[src/rtl/pokey_pkg.sv]
// Shared POKEY definitions used by the serial-output controller.
package pokey_pkg;

    // Shifter FSM states of the serial-output path.
    typedef enum logic [1:0] {
        IDLE  = 2'd0,
        START = 2'd1,
        DATA  = 2'd2,
        STOP  = 2'd3
    } sdo_state_t;

    // Idle/mark level of the serial line.
    localparam logic SDO_MARK      = 1'b1;

    // Number of data bits in one serial frame.
    localparam int   SDO_DATA_BITS = 8;

    // Line level presented by the shifter for a given state and LSB.
    function automatic logic sdo_line(input sdo_state_t st, input logic lsb);
        logic lvl;
        lvl = SDO_MARK;
        case (st)
            START:   lvl = 1'b0;
            DATA:    lvl = lsb;
            default: lvl = SDO_MARK;
        endcase
        return lvl;
    endfunction

endpackage

[src/rtl/sdo_ctrl_if.sv]
// Register-side and IRQ-side signals of the serial-output controller.
interface sdo_ctrl_if;
    logic       serWr;
    logic [7:0] Dw;
    logic       sioTick;
    logic       forceBreak;
    logic       sdo;
    logic       setSdoCompl;
    logic       sdoFinish;

    // Controller side.
    modport slave (
        input  serWr, Dw, sioTick, forceBreak,
        output sdo, setSdoCompl, sdoFinish
    );

    // Register-decode / IRQ-core side.
    modport master (
        output serWr, Dw, sioTick, forceBreak,
        input  sdo, setSdoCompl, sdoFinish
    );
endinterface

[src/rtl/sdo_bit_timer.sv]
// Serial bit timer: counts serial-clock ticks and flags the tick that
// closes the current bit. Held at zero while clr is asserted so ticks
// seen in IDLE or on the transfer cycle never count toward a bit.
module sdo_bit_timer #(
    parameter int BIT_TICKS = 2
) (
    input  logic clk,
    input  logic reset,
    input  logic enp,
    input  logic clr,
    input  logic tick,
    output logic bitEnd
);

    localparam logic [7:0] LAST_TICK = 8'(BIT_TICKS - 1);

    logic [7:0] tickCnt_q;
    logic [7:0] tickCnt_d;
    logic       atLast;

    assign atLast = (tickCnt_q == LAST_TICK);
    assign bitEnd = enp && !clr && tick && atLast;

    // Next tick count: clear, wrap at the last tick of a bit, or advance.
    always_comb begin
        tickCnt_d = tickCnt_q;
        if (enp) begin
            if (clr) begin
                tickCnt_d = 8'd0;
            end else if (tick) begin
                tickCnt_d = atLast ? 8'd0 : tickCnt_q + 8'd1;
            end
        end
    end

    // Tick counter register.
    always_ff @(posedge clk) begin
        if (reset) begin
            tickCnt_q <= 8'd0;
        end else begin
            tickCnt_q <= tickCnt_d;
        end
    end

endmodule

[src/rtl/sdo_ctrl.sv]
// POKEY serial-output controller: SEROUT holding register, start/8N/stop
// framing onto the serial line, and the data-needed / finished IRQ sources.
module sdo_ctrl
    import pokey_pkg::*;
#(
    parameter int BIT_TICKS = 2
) (
    input  logic       clk,
    input  logic       reset,
    input  logic       enp,
    sdo_ctrl_if.slave  bus
);

    sdo_state_t state_q, state_d;
    logic       holdFull_q, holdFull_d;
    logic [7:0] hold_q, hold_d;
    logic [7:0] shreg_q, shreg_d;
    logic [2:0] bitCnt_q, bitCnt_d;
    logic       setSdoCompl_q, setSdoCompl_d;
    logic       sdoFinish_q, sdoFinish_d;
    logic       timerClr;
    logic       bitEnd;

    // The timer is parked while idle; this also discards a tick that
    // coincides with the hold-to-shifter transfer.
    assign timerClr = (state_q == IDLE);

    sdo_bit_timer #(
        .BIT_TICKS (BIT_TICKS)
    ) u_bit_timer (
        .clk    (clk),
        .reset  (reset),
        .enp    (enp),
        .clr    (timerClr),
        .tick   (bus.sioTick),
        .bitEnd (bitEnd)
    );

    // Next-state logic for the shifter FSM, holding register and IRQ sources.
    always_comb begin
        state_d       = state_q;
        holdFull_d    = holdFull_q;
        hold_d        = hold_q;
        shreg_d       = shreg_q;
        bitCnt_d      = bitCnt_q;
        setSdoCompl_d = setSdoCompl_q;
        sdoFinish_d   = sdoFinish_q;

        if (enp) begin
            setSdoCompl_d = 1'b0;

            case (state_q)
                IDLE: begin
                    // Transfer looks only at the registered flag, so a write
                    // landing on the STOP->IDLE cycle starts one cycle later.
                    if (holdFull_q) begin
                        state_d       = START;
                        shreg_d       = hold_q;
                        holdFull_d    = 1'b0;
                        setSdoCompl_d = 1'b1;
                    end
                end
                START: begin
                    if (bitEnd) begin
                        state_d  = DATA;
                        bitCnt_d = 3'd0;
                    end
                end
                DATA: begin
                    if (bitEnd) begin
                        shreg_d = shreg_q >> 1;
                        if (bitCnt_q == 3'(SDO_DATA_BITS - 1)) begin
                            state_d = STOP;
                        end else begin
                            bitCnt_d = bitCnt_q + 3'd1;
                        end
                    end
                end
                STOP: begin
                    if (bitEnd) begin
                        state_d = IDLE;
                    end
                end
                default: begin
                    state_d = IDLE;
                end
            endcase

            // A write always lands in the holding register; the byte being
            // transferred this cycle was already taken from hold_q above.
            if (bus.serWr) begin
                hold_d     = bus.Dw;
                holdFull_d = 1'b1;
            end

            sdoFinish_d = !((state_d == IDLE) && !holdFull_d);
        end
    end

    // Control registers.
    always_ff @(posedge clk) begin
        if (reset) begin
            state_q       <= IDLE;
            holdFull_q    <= 1'b0;
            bitCnt_q      <= 3'd0;
            setSdoCompl_q <= 1'b0;
            sdoFinish_q   <= 1'b0;
        end else begin
            state_q       <= state_d;
            holdFull_q    <= holdFull_d;
            bitCnt_q      <= bitCnt_d;
            setSdoCompl_q <= setSdoCompl_d;
            sdoFinish_q   <= sdoFinish_d;
        end
    end

    // Data registers; their contents only matter when qualified by holdFull/state.
    always_ff @(posedge clk) begin
        hold_q  <= hold_d;
        shreg_q <= shreg_d;
    end

    // Break forces a space on the line without disturbing the shifter.
    assign bus.sdo         = bus.forceBreak ? 1'b0 : sdo_line(state_q, shreg_q[0]);
    assign bus.setSdoCompl = setSdoCompl_q;
    assign bus.sdoFinish   = sdoFinish_q;

endmodule

[src/flat_wrapper.sv]
// flat-port wrapper written by rule: the top's interface ports become plain ports
module sdo_ctrl_flat import pokey_pkg::*;
#(
    parameter int BIT_TICKS = 2
)
  (clk, reset, enp, bus_serWr, bus_Dw, bus_sioTick, bus_forceBreak, bus_sdo, bus_setSdoCompl, bus_sdoFinish);
  sdo_ctrl_if bus_i ();
  input  logic clk;
  input  logic reset;
  input  logic enp;
  input wire logic [$bits(bus_i.serWr)-1:0] bus_serWr;
  input wire logic [$bits(bus_i.Dw)-1:0] bus_Dw;
  input wire logic [$bits(bus_i.sioTick)-1:0] bus_sioTick;
  input wire logic [$bits(bus_i.forceBreak)-1:0] bus_forceBreak;
  output wire logic [$bits(bus_i.sdo)-1:0] bus_sdo;
  output wire logic [$bits(bus_i.setSdoCompl)-1:0] bus_setSdoCompl;
  output wire logic [$bits(bus_i.sdoFinish)-1:0] bus_sdoFinish;
  assign bus_i.serWr = bus_serWr;
  assign bus_i.Dw = bus_Dw;
  assign bus_i.sioTick = bus_sioTick;
  assign bus_i.forceBreak = bus_forceBreak;
  assign bus_sdo = bus_i.sdo;
  assign bus_setSdoCompl = bus_i.setSdoCompl;
  assign bus_sdoFinish = bus_i.sdoFinish;
  sdo_ctrl #(.BIT_TICKS(BIT_TICKS)) u_core (.clk(clk), .reset(reset), .enp(enp), .bus(bus_i));
endmodule
[config.mk]
export PLATFORM = ihp-sg13g2
export DESIGN_NAME = sdo_ctrl_flat
export DESIGN_NICKNAME = d
export VERILOG_FILES = /design/src/rtl/pokey_pkg.sv /design/src/rtl/sdo_ctrl_if.sv /design/src/rtl/sdo_bit_timer.sv /design/src/rtl/sdo_ctrl.sv /design/src/flat_wrapper.sv
export SDC_FILE = /design/constraint.sdc
export NUM_CORES = 1
export LEC_CHECK = 0
export BUFFER_PORTS_ARGS = -buffer_cell sg13g2_buf_2
export CORE_UTILIZATION = 52
export DETAILED_ROUTE_END_ITERATION = 16
export GPL_TIMING_DRIVEN = 1
export PLACE_DENSITY = 0.78
export SLEW_MARGIN = 0
export SYNTH_ARGS = -nofsm -noshare
export SYNTH_HDL_FRONTEND = slang
export SYNTH_SLANG_ARGS = --single-unit
export TNS_END_PERCENT = 50
[constraint.sdc]
create_clock -name clk -period 1 [get_ports clk]
set_input_delay 0.05 -clock clk [delete_from_list [all_inputs] [get_ports clk]]
set_output_delay 0.05 -clock clk [all_outputs]
set_load 0.05 [all_outputs]
==> impl_metrics.yaml, run 1 <==
power_and_ir_drop:
  peakVddDrop_mv: 4.30
  p_per_area_mw_per_mm2: 779
  p_leak_nw: 128
  seqPwrFrac_pct: 69.9
  p_clk_share_pct: 21.8
  switching_share_pct: 15.8
  p_switching_mw: 0.450
  pwr-share-comb_pct: 8.3
  intPower_mw: 2.41
clock_network:
  clockBufferDepth: 2
  clk_latency_ns: 0.22
  cts.sinks: 32
  root_buffer: "buf_4"
  cts_tree: "done"
  cts.reportedPaths.clkPinSlew_ns: 0.04
  cts_buffers: 9
  cts-htree-levels: 3
drt:
  postRouteAntennaNets: 0
  wl_um: 4890
  route.detailed.drc: 0
  drt-initial-drc-count: 84
  via_count: 1271
  vias_per_cell: 5.48
  drtPass1Iterations: 4
  wire_per_inst_um: 21.1
outcome:
  violations: "setup timing"
  status: "finished, violations left"
sta:
  tightestPinTransition_ns: 0.221
  whs_ns: 0.0256
  drv_fanout: 0
  finalWorstSetupSlack_ns: -0.0471
  skew_ns: 0.00767
  hold_viol: 0
  min_period_ns: 1.05
  slew_viol_final: 0
  fmax_ghz: 0.955
  finalSetupTns_ns: -0.221
  timing.slew.headroom_pct: 91.2
  rsz0062_at_grt: "yes"
  layout_worst_path_cycle_share_pct: 105
  setup_viol: 13
critical_path:
  reg2reg_slack_ns: -0.05
  crit_arrival_ns: 1.14
  endpoint: "u_core.bitCnt_q[2]"
  reg2reg_depth: 5
  startpoint: "u_core.u_bit_timer.tickCnt_q[6]"
  crit_path_end_kind: "flip-flop"
  reg2reg_to: "u_core.bitCnt_q[2]"
  rr_startpoint: "u_core.u_bit_timer.tickCnt_q[6]"
  startpoint_type: "flip-flop"
  worstPathMaxFanout: 5
  cp_data_required_time_ns: 1.10
  crit_type: "reg2reg"
cells_and_area:
  layout_commonest_cell: "tiehi"
  fillers: 244
  final_nets: 248
  antenna_cells: 0
  drive_gt1_share_pct: 19.4
  syn_to_final_growth_pct: 25.7
  layout_common_cells: "32 x tiehi, 31 x dfrbpq_1, 23 x mux2_1, 23 x buf_2"
floorplanning:
  nWellTaps: 0
  ios: 17
  row_count: 19
  core_area_mm2: 0.00534
  die_h_um: 110
  start_util_pct: 54.6
  dieWidth_um: 110
  dieArea_mm2: 0.0121
synthesis:
  post-synth-top-area-cell: "dfrbpq_1"
  synth.distinct_cells: 27
  syn_inst: 156
  yosysSeqAreaShare_pct: 53.7
  synth_seq_cells: 32
  ys_top_cells_by_area: "dfrbpq_1 54%, mux2_1 14%, o21ai_1 4.7%"
  synth_top_area_share_pct: 53.7
  avgSynthCellArea_um2: 18.7
  yosys_warnings: 1
  synthesis.area_mm2: 0.00292
global_routing:
  grt_pass1_vias: 1309
  grt_start_max_net_pins: 9
  antenna_found_initial: 0
  grt_usage_pct: 6.10
  grt_pass1_wl_um: 7930
  grt_overflow: 0
hold_path:
  hold_path.class: "in2reg"
placed_design:
  dp.final_hpwl_um: 3680
  gp_congestion: 0.489
  port_buffers: 16
run:
  maxCapViolations: 0
[routing by layer]
layer,up-vias,wire (µm),GRT usage (%)
Metal1,691,-,-
Metal2,552,2760,16.3
Metal3,28,1990,9.02
Metal4,0,138,0
Metal5,-,0,0
[through the flow]
step / worst slack (ns) / power [mW] / area [µm²] / cells / util (%)
after floorplan: -0.0168 / 2.16 / 3150 / 187 / -
after global placement: -0.0398 / 2.22 / 3400 / 218 / 63.7
after detailed placement: -0.0622 / 2.24 / 3400 / 218 / 63.7
after CTS: -0.0336 / 2.87 / 3630 / 231 / 68.0
after global routing: -0.105 / 2.96 / 3670 / 232 / 68.7
final: -0.0471 / 2.86 / 3670 / 232 / 68.7
[layout make-up]
class	count	area, µm²	area share (%)
Inverter	7	38.1	1.04
Clock buffer	9	131	3.56
Tie cell	32	232	6.33
Multi-Input combinational cell	109	1260	34.4
Timing Repair Buffer	43	435	11.9
Sequential cell	32	1570	42.8
[worst max-delay path, cell delays in order (launching register included)]
cell and delay [ns]:
dfrbpq_1 0.18, or4_1 0.22, or4_1 0.25, buf_2 0.12, o21ai_1 0.08, a21oi_1 0.07
[state kept, by name (all words and copies together) (netlist names)]
register                      count
u_core.bus.setSdoCompl            1
u_core.hold_q                     8
u_core.bitCnt_q                   3
u_core.holdFull_q                 1
u_core.shreg_q                    8
u_core.state_q                    2
u_core.u_bit_timer.tickCnt_q      8
u_core.bus.sdoFinish              1
[kinds of logic after synthesis]
family                 share of synthesized area [%]
buffers and inverters                           3.73
multiplexers                                    14.3
AO/OA/AOI/OAI                                   9.44
flip-flops                                      53.7
other                                          0.249
XOR/XNOR                                       0.497
AND/OR/NAND/NOR                                 18.1
[what timing repair did]
| item | 4_1_cts | 5_1_grt |
|---|---|---|
| endpoints found under the setup margin | 16 | 20 |
| pin swaps | 8 | 5 |
| gates resized for setup | 12 | 5 |
| hold endpoints to repair | 1 | 1 |
| setup buffers | 4 | 0 |
[Yosys cell counts (all sizes together)]
library cell	instances
or2	1
o21ai	15
or4	4
nor2b	3
nand2	15
nor4	1
or3	7
and4	1
mux2	23
tiehi	1
buf	7
nand4	1
and2	4
nor3	3
nand3	3
dfrbpq	32
nand2b	4
nand3b	1
inv	7
a22oi	2
a21oi	13
xnor2	1
nor2	7
[power groups by stage]
stage / clock (mW) / sequential, mW / combinational [mW]
floorplan: 0 / 2.00 / 0.165
global placement: 0 / 2.01 / 0.216
detailed placement: 0 / 2.01 / 0.223
CTS: 0.640 / 2.00 / 0.232
global route: 0.695 / 2.01 / 0.262
finish: 0.624 / 2.00 / 0.236
[worst min path at each step]
| stage | cells past startpoint | startpoint | slack [ns] | endpoint |
|---|---|---|---|---|
| 6_report | 2 | bus_Dw[3] | 0.03 | u_core.hold_q[3] |
| 5_1_grt | 2 | bus_Dw[6] | 0.006 | u_core.hold_q[6] |
| 4_1_cts | 2 | reset | -0.04 | u_core.u_bit_timer.tickCnt_q[0] |
| 3_5_place_dp | 2 | reset | 0.19 | u_core.u_bit_timer.tickCnt_q[0] |
| 3_3_place_gp | 2 | reset | 0.19 | u_core.u_bit_timer.tickCnt_q[0] |
| 2_1_floorplan | 1 | bus_forceBreak | 0.17 | bus_sdo |
No activity file was read; power rests on OpenSTA's default activity.
==> inputs of run 2 (changes only) <==
--- a/config.mk
+++ b/config.mk
@@ -6,10 +6,10 @@
 export NUM_CORES = 1
 export LEC_CHECK = 0
 export BUFFER_PORTS_ARGS = -buffer_cell sg13g2_buf_2
-export CORE_UTILIZATION = 52
+export CORE_UTILIZATION = 35
 export DETAILED_ROUTE_END_ITERATION = 16
 export GPL_TIMING_DRIVEN = 1
-export PLACE_DENSITY = 0.78
+export PLACE_DENSITY = 0.56
 export SLEW_MARGIN = 0
 export SYNTH_ARGS = -nofsm -noshare
 export SYNTH_HDL_FRONTEND = slang
==> run 2 against run 1 <==
Against the previous run: the run still ends with setup timing unresolved; non-clock buffer count grew 2; total power is 0.36% lower; clock-buffer cell count is the same; utilization fell by 22 points; critical path depth is the same; first-iteration DRC count is 8.3% higher; critical endpoint unchanged; largest cell class unchanged.
==> impl_metrics.yaml, run 2 (synthesis results as in run 1) <==
power_and_ir_drop:
  pwr-share-comb_pct: 8.4
  seqPwrFrac_pct: 70.0
  p_leak_nw: 279
  peakVddDrop_mv: 5.01
  switching_share_pct: 15.4
  p_clk_share_pct: 21.6
  p_per_area_mw_per_mm2: 774
  intPower_mw: 2.41
  report.power.total_mw: 2.85
  p_switching_mw: 0.438
sta:
  tightestPinTransition_ns: 0.211
  timing.slew.headroom_pct: 91.6
  min_period_ns: 1.04
  finalWorstSetupSlack_ns: -0.0365
  setup_viol: 3
  skew_ns: 0.00447
  fmax_ghz: 0.965
  rsz0062_at_grt: "yes"
  hold_viol: 0
  layout_worst_path_cycle_share_pct: 104
  drv_fanout: 0
  slew_viol_final: 0
floorplanning:
  nWellTaps: 0
  die_h_um: 126
  row_count: 23
  start_util_pct: 37.0
  ios: 17
  dieWidth_um: 126
  core_area_mm2: 0.00789
  dieArea_mm2: 0.0160
clock_network:
  cts.reportedPaths.clkPinSlew_ns: 0.04
  root_buffer: "buf_4"
  clk_latency_ns: 0.22
  cts_tree: "done"
  cts.sinks: 32
  cts-htree-levels: 3
  clockBufferDepth: 2
  cts_buffers: 9
drt:
  metal4_length_um: 80
  drtPass1Iterations: 4
  wire_per_inst_um: 20.1
  postRouteAntennaNets: 0
  route.detailed.drc: 0
  via_count: 1246
  wl_um: 4710
  highest_layer: "Metal5"
  wl_metal2_um: 2680
  metal3_length_um: 1950
  vias_per_cell: 5.32
  drt-initial-drc-count: 91
critical_path:
  worstPathMaxFanout: 6
  startpoint_type: "flip-flop"
  crit_path_end_kind: "flip-flop"
  cp_data_required_time_ns: 1.09
  crit_type: "reg2reg"
  reg2reg_depth: 5
  crit_arrival_ns: 1.12
outcome:
  status: "finished, violations left"
  violations: "setup timing"
placed_design:
  gp_congestion: 0.469
  placed_cells: 220
  dp.final_hpwl_um: 3610
  port_buffers: 16
  place_area_mm2: 0.00341
  dp_slack_ns: -0.0705
global_routing:
  grt_usage_pct: 4.44
  grt_overflow: 0
  antenna_found_initial: 0
  grt_start_max_net_pins: 9
  grt_pass1_wl_um: 7550
  grt_pass1_vias: 1231
cells_and_area:
  final_nets: 250
  antenna_cells: 0
  layout_commonest_cell: "tiehi"
  layout_common_cells: "32 x tiehi, 31 x dfrbpq_1, 23 x mux2_1"
  finalInstanceArea_mm2: 0.00368
  drive_gt1_share_pct: 18.4
  syn_to_final_growth_pct: 26.0
  fillers: 484
  top_regs: "u_core.hold_q (8), u_core.shreg_q (8), u_core.u_bit_timer.tickCnt_q (8)"
  instances_no_fill: 234
run:
  maxCapViolations: 0
hold_path:
  holdPathStages: 2
  hold_path.class: "in2reg"
[run 2: cell types whose count changed in the layout (fill, tap and decap cells not counted), sizes merged]
cell | before | now
buf | 51 | 53
[run 2: path summary, 6_finish.rpt]
path                                   start                      to  slack (ns)
min                                bus_Dw[4]        u_core.hold_q[4]        0.03
min reg2reg           u_core.bus.setSdoCompl  u_core.bus.setSdoCompl        0.31
max          u_core.u_bit_timer.tickCnt_q[4]      u_core.bitCnt_q[2]       -0.04
max reg2reg  u_core.u_bit_timer.tickCnt_q[4]      u_core.bitCnt_q[2]       -0.04
[run 2: metal layers]
metal   GRT usage [%]  vias up
Metal5              0        -
Metal1              -      698
Metal2           11.7      529
Metal4              0        2
Metal3           6.69       17
[run 2: power groups by stage]
stage                     Sequential (mW)  Clock [mW]  Combinational, mW
after CTS                            1.99       0.646              0.230
final                                1.99       0.615              0.239
after global placement               2.00           0              0.219
after floorplan                      2.00           0              0.165
after detailed placement             2.01           0              0.225
after global routing                 2.00       0.710              0.264
[run 2: cell type report]
type | count | area [µm²] | share of cell area, %
Inverter | 7 | 38.1 | 1.04
Multi-Input combinational cell | 109 | 1260 | 34.3
Tie cell | 32 | 232 | 6.31
Timing Repair Buffer | 45 | 448 | 12.2
Clock buffer | 9 | 131 | 3.55
Sequential cell | 32 | 1570 | 42.7
[run 2: through the flow]
stage / setup TNS (ns) / hold WS (ns) / util, %
after floorplan: -0.0216 / 0.173 / -
after global placement: -0.119 / 0.242 / 43.3
after detailed placement: -0.400 / 0.246 / 43.3
after CTS: -0.0560 / 0.0162 / 45.7
after global routing: -0.769 / 0.00220 / 46.7
final: -0.0900 / 0.0257 / 46.7
[run 2: what timing repair did]
| item | 4_1_cts | 5_1_grt |
|---|---|---|
| endpoints found under the setup margin | 20 | 20 |
| setup buffers | 3 | 1 |
| pin swaps | 3 | 2 |
| hold buffers | 0 | 1 |
| hold endpoints to repair | 0 | 1 |
| gates resized for setup | 4 | 11 |
| gates cloned | 0 | 0 |
[run 2: worst max-delay path, cell delays in order, from the launching register on]
cell and delay, ns:
dfrbpq_1 0.18, or4_1 0.23, or4_1 0.19, buf_4 0.10, or3_1 0.15, a21oi_1 0.07
